[config.mk]
export PLATFORM = asap7
export DESIGN_NAME = mux_scan_reg
export DESIGN_NICKNAME = d
export VERILOG_FILES = /design/src/rtl/mux_scan_reg.sv
export SDC_FILE = /design/constraint.sdc
export NUM_CORES = 1
export LEC_CHECK = 0
export ABC_AREA = 1
export BUFFER_PORTS_ARGS = -buffer_cell BUFx2_ASAP7_75t_R
export CAP_MARGIN = 10
export CORE_UTILIZATION = 50
export CORNER = TC
export CTS_CLUSTER_DIAMETER = 40
export DETAILED_ROUTE_END_ITERATION = 7
export GPL_TIMING_DRIVEN = 0
export PLACE_DENSITY = 0.81
export SYNTH_ARGS = -nofsm -noshare
export SYNTH_HDL_FRONTEND = slang
export SYNTH_SLANG_ARGS = --single-unit
[constraint.sdc]
# times in ps, capacitances in fF
create_clock -name clk -period 291 [get_ports clk]
set_clock_uncertainty 10 [all_clocks]
set_input_delay 14.55 -clock clk [delete_from_list [all_inputs] [get_ports clk]]
set_output_delay 14.55 -clock clk [all_outputs]
set_load 2 [all_outputs]
[src/rtl/mux_scan_reg.sv]
// ---------------------------------------------------------------------------
// mux_scan_reg
//   N_CH-channel, W-bit multiplexer with a registered valid/ready output
//   stage.  In DIRECT mode it captures the channel picked by sel; in SCAN mode
//   it walks channels 0..N_CH-1 on its own, taking DWELL samples per channel.
//   A new sample is captured only when sample_en is high and the output stage
//   is empty or being drained in the same cycle.
//
// Ports
//   clk        rising-edge clock
//   rst_n      asynchronous active-low reset
//   in         packed channel bus, channel k at in[k*W +: W]
//   sel        channel select (DIRECT mode only)
//   mode       0 = DIRECT, 1 = SCAN (looked at only when a sample is loaded)
//   sample_en  request to capture a new sample
//   out_ready  consumer accepts the current beat
//   out        captured channel data
//   out_ch     channel index of the current beat
//   out_valid  beat valid
//   out_last   final sample of the last channel in a scan pass
//   sel_err    beat was captured with an out-of-range sel
// ---------------------------------------------------------------------------
module mux_scan_reg #(
    parameter int  N_CH  = 16,
    parameter int  W     = 8,
    parameter int  DWELL = 2,
    localparam int SEL_W = $clog2(N_CH)
) (
    input  logic              clk,
    input  logic              rst_n,
    input  logic [N_CH*W-1:0] in,
    input  logic [SEL_W-1:0]  sel,
    input  logic              mode,
    input  logic              sample_en,
    input  logic              out_ready,
    output logic [W-1:0]      out,
    output logic [SEL_W-1:0]  out_ch,
    output logic              out_valid,
    output logic              out_last,
    output logic              sel_err
);

    localparam int CNT_W = (DWELL > 1) ? $clog2(DWELL) : 1;

    localparam logic [0:0] ST_DIRECT = 1'b0;
    localparam logic [0:0] ST_SCAN   = 1'b1;

    localparam logic [SEL_W-1:0] LAST_CH    = SEL_W'(N_CH - 1);
    localparam logic [CNT_W-1:0] LAST_DWELL = CNT_W'(DWELL - 1);

    logic [0:0]       state_q,  state_d;
    logic [SEL_W-1:0] ch_ptr_q, ch_ptr_d;
    logic [CNT_W-1:0] dwell_q,  dwell_d;
    logic [W-1:0]     out_q,    out_d;
    logic [SEL_W-1:0] out_ch_q, out_ch_d;
    logic             valid_q,  valid_d;
    logic             last_q,   last_d;
    logic             err_q,    err_d;

    logic             load;
    logic [SEL_W-1:0] scan_ptr;
    logic [CNT_W-1:0] scan_cnt;

    // Explicit compare-and-select so an index that is not a real channel
    // yields zero instead of aliasing onto some other channel.
    function automatic logic [W-1:0] pick(input logic [N_CH*W-1:0] bus,
                                          input logic [SEL_W-1:0]  idx);
        logic [W-1:0] res;
        res = '0;
        for (int k = 0; k < N_CH; k++) begin
            if (int'(idx) == k) begin
                res = bus[k*W +: W];
            end
        end
        return res;
    endfunction

    // Next-state logic.  A load either fills an empty stage or replaces a beat
    // that is leaving this very cycle, so out_valid never bubbles.  Entering
    // SCAN from DIRECT starts the walk at channel 0, dwell 0, and that same
    // load already captures the first scan sample.
    always_comb begin
        load     = sample_en & (~valid_q | out_ready);
        scan_ptr = (state_q == ST_SCAN) ? ch_ptr_q : '0;
        scan_cnt = (state_q == ST_SCAN) ? dwell_q  : '0;

        state_d  = state_q;
        ch_ptr_d = ch_ptr_q;
        dwell_d  = dwell_q;
        out_d    = out_q;
        out_ch_d = out_ch_q;
        valid_d  = valid_q;
        last_d   = last_q;
        err_d    = err_q;

        if (load) begin
            valid_d = 1'b1;
            if (mode) begin
                state_d  = ST_SCAN;
                out_d    = pick(in, scan_ptr);
                out_ch_d = scan_ptr;
                err_d    = 1'b0;
                last_d   = (scan_ptr == LAST_CH) && (scan_cnt == LAST_DWELL);
                if (scan_cnt == LAST_DWELL) begin
                    dwell_d  = '0;
                    ch_ptr_d = (scan_ptr == LAST_CH) ? '0 : scan_ptr + SEL_W'(1);
                end else begin
                    dwell_d  = scan_cnt + CNT_W'(1);
                    ch_ptr_d = scan_ptr;
                end
            end else begin
                state_d  = ST_DIRECT;
                ch_ptr_d = '0;
                dwell_d  = '0;
                out_ch_d = sel;
                last_d   = 1'b0;
                if (int'(sel) < N_CH) begin
                    out_d = pick(in, sel);
                    err_d = 1'b0;
                end else begin
                    out_d = '0;
                    err_d = 1'b1;
                end
            end
        end else if (out_ready) begin
            valid_d = 1'b0;
        end
    end

    // State and output registers; reset discards any pending beat.
    always_ff @(posedge clk or negedge rst_n) begin
        if (!rst_n) begin
            state_q  <= ST_DIRECT;
            ch_ptr_q <= '0;
            dwell_q  <= '0;
            out_q    <= '0;
            out_ch_q <= '0;
            valid_q  <= 1'b0;
            last_q   <= 1'b0;
            err_q    <= 1'b0;
        end else begin
            state_q  <= state_d;
            ch_ptr_q <= ch_ptr_d;
            dwell_q  <= dwell_d;
            out_q    <= out_d;
            out_ch_q <= out_ch_d;
            valid_q  <= valid_d;
            last_q   <= last_d;
            err_q    <= err_d;
        end
    end

    assign out       = out_q;
    assign out_ch    = out_ch_q;
    assign out_valid = valid_q;
    assign out_last  = last_q;
    assign sel_err   = err_q;

endmodule

; Word level (Yosys, flattened, before mapping)
; Cells that the tools add are included.
[op_classes]
n_addsub = 2
eq_ne = 31
mux = 45
n_bitwise = 3
reduce_logical = 4
[ops]
columns = operator, n
row1 = $mux 8, 33
row2 = $eq 4x4->1 const B, 17
row3 = $eq 4x3->1 const B, 8
row4 = $mux 4, 5
row5 = $eq 4x2->1 const B, 4
row6 = $eq 4x1->1 const B, 2
row7 = $logic_not 4->1, 2
row8 = $mux 1, 7
row9 = $add 4x1->4 const B, 1
row10 = $reduce_bool 2->1, 1
row11 = $add 1x1->1 const B, 1
row12 = $and 1x1->1, 1
row13 = $logic_and 1x1->1, 1
row14 = $not 1->1, 1
row15 = $or 1x1->1, 1
[totals]
regBits = 20
input_bits = 137
out_inout_bits = 15
word_cells = 92

; Depth between registers and ports, before layout
; Gate-level depths: netlist of run 1.
[logic_depth]
word_depth = 19
mapped_depth = 14
ltp_nobuf = 12

; Worst setup path before layout of run 1
; OpenSTA, ideal clock, no wires.
[synth_path]
kind = register -> register
start = register state_q
end = register out_q[1], in the netlist out[1]
setup_ps = 24.7
arrival_ps = 285.7
t_required_ps = 256.3
slack_ps = -29.4
path_stages_with_launch = 12
path_buffers = 2
synth_period_minus_slack_ps = 320.4
cell_sequence = DFFASRHQNx1 -> BUFx12f -> NOR2x2 -> NAND2x2 -> BUFx4f -> NOR2x1 -> NAND2x1 -> NAND3x1 -> AOI21x1 -> OAI21x1 -> AOI21x1 -> OAI21x1
[synth_between]
elab_chain_len = 19
elab_cells_between_ends = 34
classes_between = eq/ne (15) / mux (18) / reduce/logical (1)
[synth_lines]
columns = element, line
row1 = "start, declared", 51  ; logic [0:0] state_q, state_d;
row2 = "start signal, assigned", 142  ; state_q <= state_d;
row3 = $mux 4 (*), 84  ; scan_ptr = (state_q == ST_SCAN) ? ch_ptr_q : '0;
row4 = $logic_not 4->1, 71  ; if (int'(idx) == k) begin
row5 = $mux 8 (15 in series), 71
row6 = $mux 8 (*), 71
row7 = $mux 8 (*), 98  ; if (mode) begin
row8 = "end signal, assigned", 145  ; out_q <= out_d;
row9 = "end, declared", 54  ; logic [W-1:0] out_q, out_d;
; Mark *: on every way between the ends. The rest lies on a longest branch, timed or not.
; A chain may end at the register's enable or synchronous reset.

; Final worst setup path of run 1
[layout_path]
start = register state_q
end = register out_q[6], in the netlist out[6]
; Same word-level chain as after synthesis.

==> results of run 1 <==
-- cell usage in the layout (no fill, tap or decap), drive strengths merged, types with 10 or more instances in the layout --
master,count
AND2,10
AND3,18
AO21,42
AO221,16
AOI21,50
BUF,229
DFFASRHQN,20
INV,105
NAND2,65
NAND3,31
NOR2,57
NOR3,41
OA21,47
OAI21,58
OR3,19
TIEHI,20
-- routing by layer --
layer  track usage, %  up-vias  share of wire, %
M4               2.62      129                12
M2               28.3     3515                32
M1                  -     2545                 -
M5               3.93        2               5.6
M6                  0        0                 0
M7                  0        -                 0
M3               28.4      610                50
-- cells by family (layout without fill, tap and decap cells) --
logic type	after synthesis	count (layout)	share of synthesized area [%]
AND/OR/NAND/NOR	249	249	40.9
AO/OA/AOI/OAI	220	220	35.8
buffers and inverters	136	334	11.7
flip-flops	20	20	11.2
other	2	21	0.129
XOR/XNOR	1	1	0.237
-- worst max-delay path: stages, from the launching register on --
cell	delay [ps]
DFFASRHQNx1_ASAP7_75t_R	63
BUFx12_ASAP7_75t_R	34
NOR2x2_ASAP7_75t_R	19
NAND2x2_ASAP7_75t_R	15
BUFx6f_ASAP7_75t_R	24
NOR3x1_ASAP7_75t_R	17
NOR2x1_ASAP7_75t_R	15
NAND2x1_ASAP7_75t_R	16
OAI21x1_ASAP7_75t_R	14
NAND3x1_ASAP7_75t_R	17
AOI21x1_ASAP7_75t_R	14
OAI21x1_ASAP7_75t_R	17
AOI21x1_ASAP7_75t_R	12
OAI21x1_ASAP7_75t_R	13
-- power groups by stage --
stage / Combinational [mW] / Clock [mW] / Sequential, mW
6_report: 0.229 / 0.0483 / 0.0800
5_1_grt: 0.238 / 0.0513 / 0.0804
4_1_cts: 0.226 / 0.0485 / 0.0800
3_5_place_dp: 0.215 / 0 / 0.0822
3_3_place_gp: 0.212 / 0 / 0.0820
2_1_floorplan: 0.145 / 0 / 0.0816
-- registers in the layout, indices dropped and copies added (netlist names) --
name,flops
out_last,1
ch_ptr_q,4
out_valid,1
out,8
dwell_q,1
out_ch,4
state_q,1
-- final cells by class --
class                   count  area [um2]  share of cell area, %
tie cells                  21       0.919                   1.06
inverters                 104        4.77                   5.49
clock inverters             1      0.0729                 0.0840
multi-input cells         470        52.5                   60.5
plain buffers              32        3.59                   4.13
well taps                  84        2.45                   2.82
clock buffers               3       0.306                  0.353
repair buffers            194        14.6                   16.8
flip-flops and latches     20        7.58                   8.74
-- timing repair --
action | CTS | global route
endpoints found under the hold margin | 29 | 1
gates cloned | 0 | 0
hold buffers | 33 | 1
gates resized for setup | 9 | 3
endpoints found under the setup margin | 9 | 8
setup buffers | 13 | 1
pin swaps | 4 | 2
-- metrics by stage --
stage                     cell area, um2  setup WS, ps
after floorplan                     68.9         -24.9
after global placement              82.0         -47.5
after detailed placement            82.0         -54.4
after CTS                           86.5         -32.4
after global routing                86.8         -44.1
final                               86.8         -35.2
-- final timing paths --
path                                             end  slack (ps)  depth (start not counted)
worst max-delay path              out[6]$_DFFE_PN0P_         -35                         13
worst min-delay path              out[3]$_DFFE_PN0P_        -0.5                          4
worst max register to register    out[6]$_DFFE_PN0P_         -35                         13
worst min register to register  out_last$_DFFE_PN0P_          59                          2
max in group asynchronous        dwell_q$_DFFE_PN0P_         239                          4
min in group asynchronous         out[3]$_DFFE_PN0P_           3                          4
==> results_tabular.tex, run 1 <==
\begin{tabular}{lr}
\hline
Metric & Value \\
\hline
\multicolumn{2}{l}{\textbf{Status}} \\
\quad Result of the run & complete, but fails checks \\
\quad Failing checks & hold timing, setup timing \\
\multicolumn{2}{l}{\textbf{Floorplanning}} \\
\quad Die area & 186 um2 \\
\quad Die Y-Extent & 13.6 um \\
\quad Initial cell density of the core & 51.5\% \\
\quad Number of placement rows & 42 \\
\quad I/O Pins & 152 \\
\quad Area inside the core boundary & 132 um2 \\
\quad Die width & 13.6 um \\
\multicolumn{2}{l}{\textbf{Final layout}} \\
\quad Final core utilization & 65.9\% \\
\quad Filler Cells Inserted & 717 \\
\quad Area growth, synth to finish & 28.0\% \\
\quad Post-Layout Cell Count & 929 \\
\quad Fraction of final layout cells with drive strength greater than 1 & 36.8\% \\
\quad Total Nets Final & 983 \\
\quad Antenna fix cells & 0 \\
\multicolumn{2}{l}{\textbf{Min path}} \\
\quad Startpoint of the worst hold path & in[107] \\
\quad Type of the worst min-delay path & in -> reg \\
\multicolumn{2}{l}{\textbf{Power}} \\
\quad Leakage power total & 75.6 nW \\
\quad Sw Share & 45.2\% \\
\quad Total Power & 357 uW \\
\quad Maximum resistive drop on vdd & 2.78 mV \\
\quad Register share of total power & 22.4\% \\
\quad Internal & 196 uW \\
\quad Combinational group share of total power & 64.1\% \\
\quad Switching component of the power & 161 uW \\
\quad Clock power share & 13.5\% \\
\quad Total power per unit cell area & 4120 nW/um2 \\
\multicolumn{2}{l}{\textbf{Drt}} \\
\quad Routed len/inst & 2.16 um \\
\quad Detail Route M4 WL & 240 um \\
\quad Number of nets still failing antenna checks after routing & 0 \\
\quad First-pass DRT Iterations & 4 \\
\quad Count of vias placed by the detailed router & 6801 \\
\quad Routed wire length & 2010 um \\
\quad M2 Routed Length & 648 um \\
\quad M3 routed wirelength & 1000 um \\
\quad Iteration-0 DRC Markers & 116 \\
\quad DRC violation count after routing & 0 \\
\quad Drt via density & 7.32 \\
\multicolumn{2}{l}{\textbf{Clock network}} \\
\quad Worst-path clk slew & 24 ps \\
\quad \# H-tree levels & 1 \\
\quad CTS root buffer & BUFx4\_ASAP7\_75t\_R \\
\quad Worst-skew pair later-pin latency & 54 ps \\
\quad TritonCTS buffer count & 3 \\
\quad Number of buffers on the longest clock path & 2 \\
\quad CTS tree & done \\
\quad Clock sink count & 20 \\
\multicolumn{2}{l}{\textbf{Global routing}} \\
\quad First-pass GRT wire length & 3100 um \\
\quad Via count of the first global-routing pass & 6476 \\
\quad GR Overflow Total & 0 \\
\quad Global-route usage over all layers & 13.1\% \\
\quad Pin count of the biggest net entering global routing & 21 \\
\multicolumn{2}{l}{\textbf{Yosys}} \\
\quad Top-count cell post-synth & INVx1\_ASAP7\_75t\_R \\
\quad Main flop type after synthesis & DFFASRHQNx1\_ASAP7\_75t\_R \\
\quad Fraction of synthesis flops using an asynchronous set or reset pin & 100\% \\
\quad Syn. warnings & 1 \\
\quad Sequential share of the synthesized area & 11.2\% \\
\quad Share of Yosys cell area claimed by the top area cell type & 11.2\% \\
\quad Library cell occupying the most area in the post-synthesis netlist & DFFASRHQNx1\_ASAP7\_75t\_R \\
\quad Synthesis-stage register bit count & 20 \\
\quad Mapped Area & 67.8 um2 \\
\quad Avg Synthesized Cell Area & 0.108 um2 \\
\quad Cells taking the most area after synthesis & DFFASRHQNx1\_ASAP7\_75t\_R 11\%, OAI21x1\_ASAP7\_75t\_R 10\%, NOR3x1\_ASAP7\_75t\_R 9.7\% \\
\quad Ranking of synthesized cells by instance count & 97 x INVx1\_ASAP7\_75t\_R, 61 x NAND2x1\_ASAP7\_75t\_R, 58 x OAI21x1\_ASAP7\_75t\_R \\
\quad Number of distinct library cell variants in the gate-level netlist after synthesis & 31 \\
\quad Number of cells produced by synthesis & 628 \\
\multicolumn{2}{l}{\textbf{Critical path}} \\
\quad Worst setup path startpoint & state\_q\$\_DFFE\_PN0P\_ \\
\quad Worst setup path category & reg -> reg \\
\quad Required time of the worst setup path & 318 ps \\
\quad CP startpoint kind & register \\
\quad Startpoint of the worst register-to-register path & state\_q\$\_DFFE\_PN0P\_ \\
\quad Critical Path End Type & register \\
\quad Endpoint arrival time on the critical path & 353 ps \\
\quad Crit Path Max Fanout & 8 \\
\multicolumn{2}{l}{\textbf{Timing}} \\
\quad Tmin final & 326 ps \\
\quad Number of hold violations in the final report & 1 \\
\quad Slew of the pin with the lowest slew margin & 96.3 ps \\
\quad Hold Worst Slack & -0.539 ps \\
\quad Number of max-slew violations in the final report & 0 \\
\quad Worst Setup Slack, final & -35.2 ps \\
\quad Headroom to the max-slew limit & 69.9\% \\
\quad Setup repair after global routing missed its margin & yes \\
\quad Max Fclk & 3.07 GHz \\
\quad Setup tns final & -250 ps \\
\quad Crit share post-route & 112\% \\
\quad Final setup violating endpoints & 8 \\
\multicolumn{2}{l}{\textbf{Placed design}} \\
\quad Instance count after placement with tap cells included & 877 \\
\quad Final weighted congestion in routability-driven placement & 0.613 \\
\quad Count of buffers inserted at the top-level ports & 146 \\
\quad HPWL reported at the end of detailed placement & 1650 um \\
\multicolumn{2}{l}{\textbf{Flow run}} \\
\quad Max Cap Violations & 0 \\
\hline
\end{tabular}
No activity file was read; power rests on OpenSTA's default activity.
==> run 2, diff against run 1 <==
--- a/config.mk
+++ b/config.mk
@@ -8,6 +8,7 @@
 export ABC_AREA = 1
 export BUFFER_PORTS_ARGS = -buffer_cell BUFx2_ASAP7_75t_R
 export CAP_MARGIN = 10
+export CORE_ASPECT_RATIO = 0.6
 export CORE_UTILIZATION = 50
 export CORNER = TC
 export CTS_CLUSTER_DIAMETER = 40
==> run 2 against run 1 <==
  * The run ends with setup timing unresolved
  * Global-route usage up 0.25 points
  * Worst setup slack worse by 2.3 ps
  * Wire length up 4.5%
==> results_tabular.tex, run 2 (synthesis results as in run 1) <==
\begin{tabular}{lr}
\hline
Metric & Value \\
\hline
\multicolumn{2}{l}{\textbf{Drt}} \\
\quad Routed wire length & 2100 um (+4.5\%) \\
\quad First-pass DRT Iterations & 4 (unchanged) \\
\quad Iteration-0 DRC Markers & 174 (+50\%) \\
\quad Routed len/inst & 2.30 um (+6.4\%) \\
\quad DRC violation count after routing & 0 (unchanged) \\
\quad Count of vias placed by the detailed router & 6925 (+1.8\%) \\
\quad M3 routed wirelength & 893 um (-11\%) \\
\quad Number of nets still failing antenna checks after routing & 0 (unchanged) \\
\quad Drt via density & 7.59 (+3.7\%) \\
\quad M2 Routed Length & 764 um (+18\%) \\
\quad Detail Route M4 WL & 321 um (+34\%) \\
\multicolumn{2}{l}{\textbf{Floorplanning}} \\
\quad Die area & 188 um2 (+0.82\%) \\
\quad Area inside the core boundary & 133 um2 (+1.2\%) \\
\quad Number of placement rows & 33 (-21\%) \\
\quad Die width & 17.0 um (+25\%) \\
\quad I/O Pins & 152 (unchanged) \\
\quad Die Y-Extent & 11.0 um (-19\%) \\
\quad Initial cell density of the core & 50.9\% (-0.63 points) \\
\multicolumn{2}{l}{\textbf{Timing}} \\
\quad Slew of the pin with the lowest slew margin & 97.6 ps (+1.26 ps) \\
\quad Crit share post-route & 113\% (+0.81 points) \\
\quad Number of hold violations in the final report & 0 (-1) \\
\quad Worst Setup Slack, final & -37.5 ps (-2.35 ps) \\
\quad Max Fclk & 3.04 GHz (-0.71\%) \\
\quad Final setup violating endpoints & 8 (unchanged) \\
\quad Number of max-slew violations in the final report & 0 (unchanged) \\
\quad Setup repair after global routing missed its margin & yes \\
\quad Tmin final & 329 ps (+2.35 ps) \\
\quad Headroom to the max-slew limit & 69.5\% (-0.39 points) \\
\multicolumn{2}{l}{\textbf{Global routing}} \\
\quad Global-route usage over all layers & 13.4\% (+0.25 points) \\
\quad Pin count of the biggest net entering global routing & 21 (unchanged) \\
\quad GR Util M2 & 32.2\% (+3.8 points) \\
\quad Fraction of M3 tracks used by global routing & 24.6\% (-3.8 points) \\
\quad GR Overflow Total & 0 (unchanged) \\
\quad First-pass GRT wire length & 3210 um (+3.6\%) \\
\quad GR Util M4 & 4.72\% (+2.1 points) \\
\quad Global-route layer with the greatest usage & M2 \\
\quad Via count of the first global-routing pass & 6660 (+2.8\%) \\
\multicolumn{2}{l}{\textbf{Final layout}} \\
\quad Commonest non-fill, non-tap cells in the layout & 194 x BUFx2\_ASAP7\_75t\_R, 95 x INVx1\_ASAP7\_75t\_R, 59 x NAND2x1\_ASAP7\_75t\_R \\
\quad Most common library cell in the layout ignoring fill and taps & BUFx2\_ASAP7\_75t\_R \\
\quad Antenna fix cells & 0 (unchanged) \\
\quad Final core utilization & 64.7\% (-1.2 points) \\
\quad Fraction of final layout cells with drive strength greater than 1 & 37.1\% (+0.31 points) \\
\quad Total Nets Final & 984 (+0.10\%) \\
\quad Area growth, synth to finish & 27.2\% \\
\quad Flip-flop count of the largest register, all copies and words added & 8 (unchanged) \\
\multicolumn{2}{l}{\textbf{Clock network}} \\
\quad Number of buffers on the longest clock path & 2 (unchanged) \\
\quad CTS tree & done \\
\quad TritonCTS buffer count & 3 (unchanged) \\
\quad Clock sink count & 20 (unchanged) \\
\quad CTS root buffer & BUFx4\_ASAP7\_75t\_R \\
\quad \# H-tree levels & 1 (unchanged) \\
\quad Worst-path clk slew & 25 ps (about the same) \\
\quad Worst-skew pair later-pin latency & 55 ps (about the same) \\
\multicolumn{2}{l}{\textbf{Flow run}} \\
\quad Max Cap Violations & 0 (unchanged) \\
\multicolumn{2}{l}{\textbf{Critical path}} \\
\quad Worst setup path category & reg -> reg \\
\quad Endpoint arrival time on the critical path & 356 ps (+4 ps) \\
\quad CP startpoint kind & register \\
\quad Critical Path End Type & register \\
\quad Required time of the worst setup path & 319 ps (about the same) \\
\quad R2R setup slack & -38 ps (-2 ps) \\
\quad Crit Path Max Fanout & 8 (unchanged) \\
\quad Worst reg2reg path depth & 13 (unchanged) \\
\multicolumn{2}{l}{\textbf{Placed design}} \\
\quad HPWL reported at the end of detailed placement & 1730 um (+4.8\%) \\
\quad Final weighted congestion in routability-driven placement & 0.611 (-0.31\%) \\
\quad Count of buffers inserted at the top-level ports & 146 (unchanged) \\
\multicolumn{2}{l}{\textbf{Power}} \\
\quad Total Power & 360 uW (+0.66\%) \\
\quad Leakage power total & 75.2 nW (-0.45\%) \\
\quad Maximum resistive drop on vdd & 2.13 mV (-23\%) \\
\quad Total power per unit cell area & 4170 nW/um2 (+1.3\%) \\
\multicolumn{2}{l}{\textbf{Min path}} \\
\quad Type of the worst min-delay path & in -> async \\
\multicolumn{2}{l}{\textbf{Status}} \\
\quad Failing checks & setup timing \\
\quad Result of the run & complete, but fails checks \\
\hline
\end{tabular}
## run 2: worst paths after layout
path	startpoint	to
setup / recovery	state_q$_DFFE_PN0P_	out[7]$_DFFE_PN0P_
hold / removal	rst_n	out[5]$_DFFE_PN0P_
setup reg to reg	state_q$_DFFE_PN0P_	out[7]$_DFFE_PN0P_
hold reg to reg	out[6]$_DFFE_PN0P_	out[6]$_DFFE_PN0P_
max in group asynchronous	rst_n	state_q$_DFFE_PN0P_
min in group clk	out_ready	out_valid$_DFFE_PN0P_
## run 2: power by group
| group | internal, mW | total (mW) | leakage [nW] | switching (mW) |
|---|---|---|---|---|
| Sequential | 0.0753 | 0.0799 | 3.33 | 0.00461 |
| Combinational | 0.101 | 0.230 | 71.5 | 0.129 |
| Clock | 0.0202 | 0.0497 | 0.435 | 0.0295 |
## run 2: layout make-up
| type | count | area, um2 |
|---|---|---|
| fill | 718 | 47.0 |
| clock buffer | 3 | 0.306 |
| tie | 21 | 0.919 |
| clock inverter | 1 | 0.0729 |
| sequential | 20 | 7.58 |
| tap | 66 | 1.92 |
| inverter | 104 | 4.78 |
| buffer | 31 | 3.50 |
| timing repair buffer | 196 | 14.7 |
| multi-input combinational | 470 | 52.5 |
## run 2: repair_timing
| action | CTS | global route |
|---|---|---|
| gates resized for setup | 11 | 1 |
| hold endpoints to repair | 29 | 0 |
| hold buffers | 36 | 0 |
| endpoints found under the setup margin | 9 | 9 |
| pin swaps | 8 | 5 |
| setup buffers | 9 | 5 |
## run 2: through the flow
| stage | worst slack [ps] | instance area [um2] | std cells | hold slack [ps] | setup TNS (ps) |
|---|---|---|---|---|---|
| after floorplan | -24.9 | 68.9 | 647 | -16.6 | -168 |
| after global placement | -48.3 | 81.5 | 859 | 19.0 | -382 |
| after detailed placement | -56.4 | 81.5 | 859 | 19.4 | -433 |
| after CTS | -35.8 | 85.8 | 907 | 4.16 | -270 |
| after global routing | -47.5 | 86.2 | 912 | 3.22 | -353 |
| final | -37.5 | 86.2 | 912 | 3.98 | -272 |
## run 2: critical path, cell delays in order (launching register included)
cell	delay, ps
DFFASRHQNx1_ASAP7_75t_R	64
BUFx12_ASAP7_75t_R	34
NOR2x2_ASAP7_75t_R	18
NAND2x2_ASAP7_75t_R	23
BUFx6f_ASAP7_75t_R	29
NOR3x1_ASAP7_75t_R	15
NOR2x1_ASAP7_75t_R	14
NAND2x1_ASAP7_75t_R	14
OAI21x1_ASAP7_75t_R	13
NAND3x1_ASAP7_75t_R	16
AOI21x1_ASAP7_75t_R	14
OAI21x1_ASAP7_75t_R	15
AOI21x1_ASAP7_75t_R	12
OAI21x1_ASAP7_75t_R	14
## run 2: layer usage
metal / part of all wire (%) / up-vias
M1: - / 2547
M2: 36 / 3561
M3: 43 / 669
M4: 15 / 142
M5: 5.3 / 6
M6: 0.095 / 0
M7: 0 / -
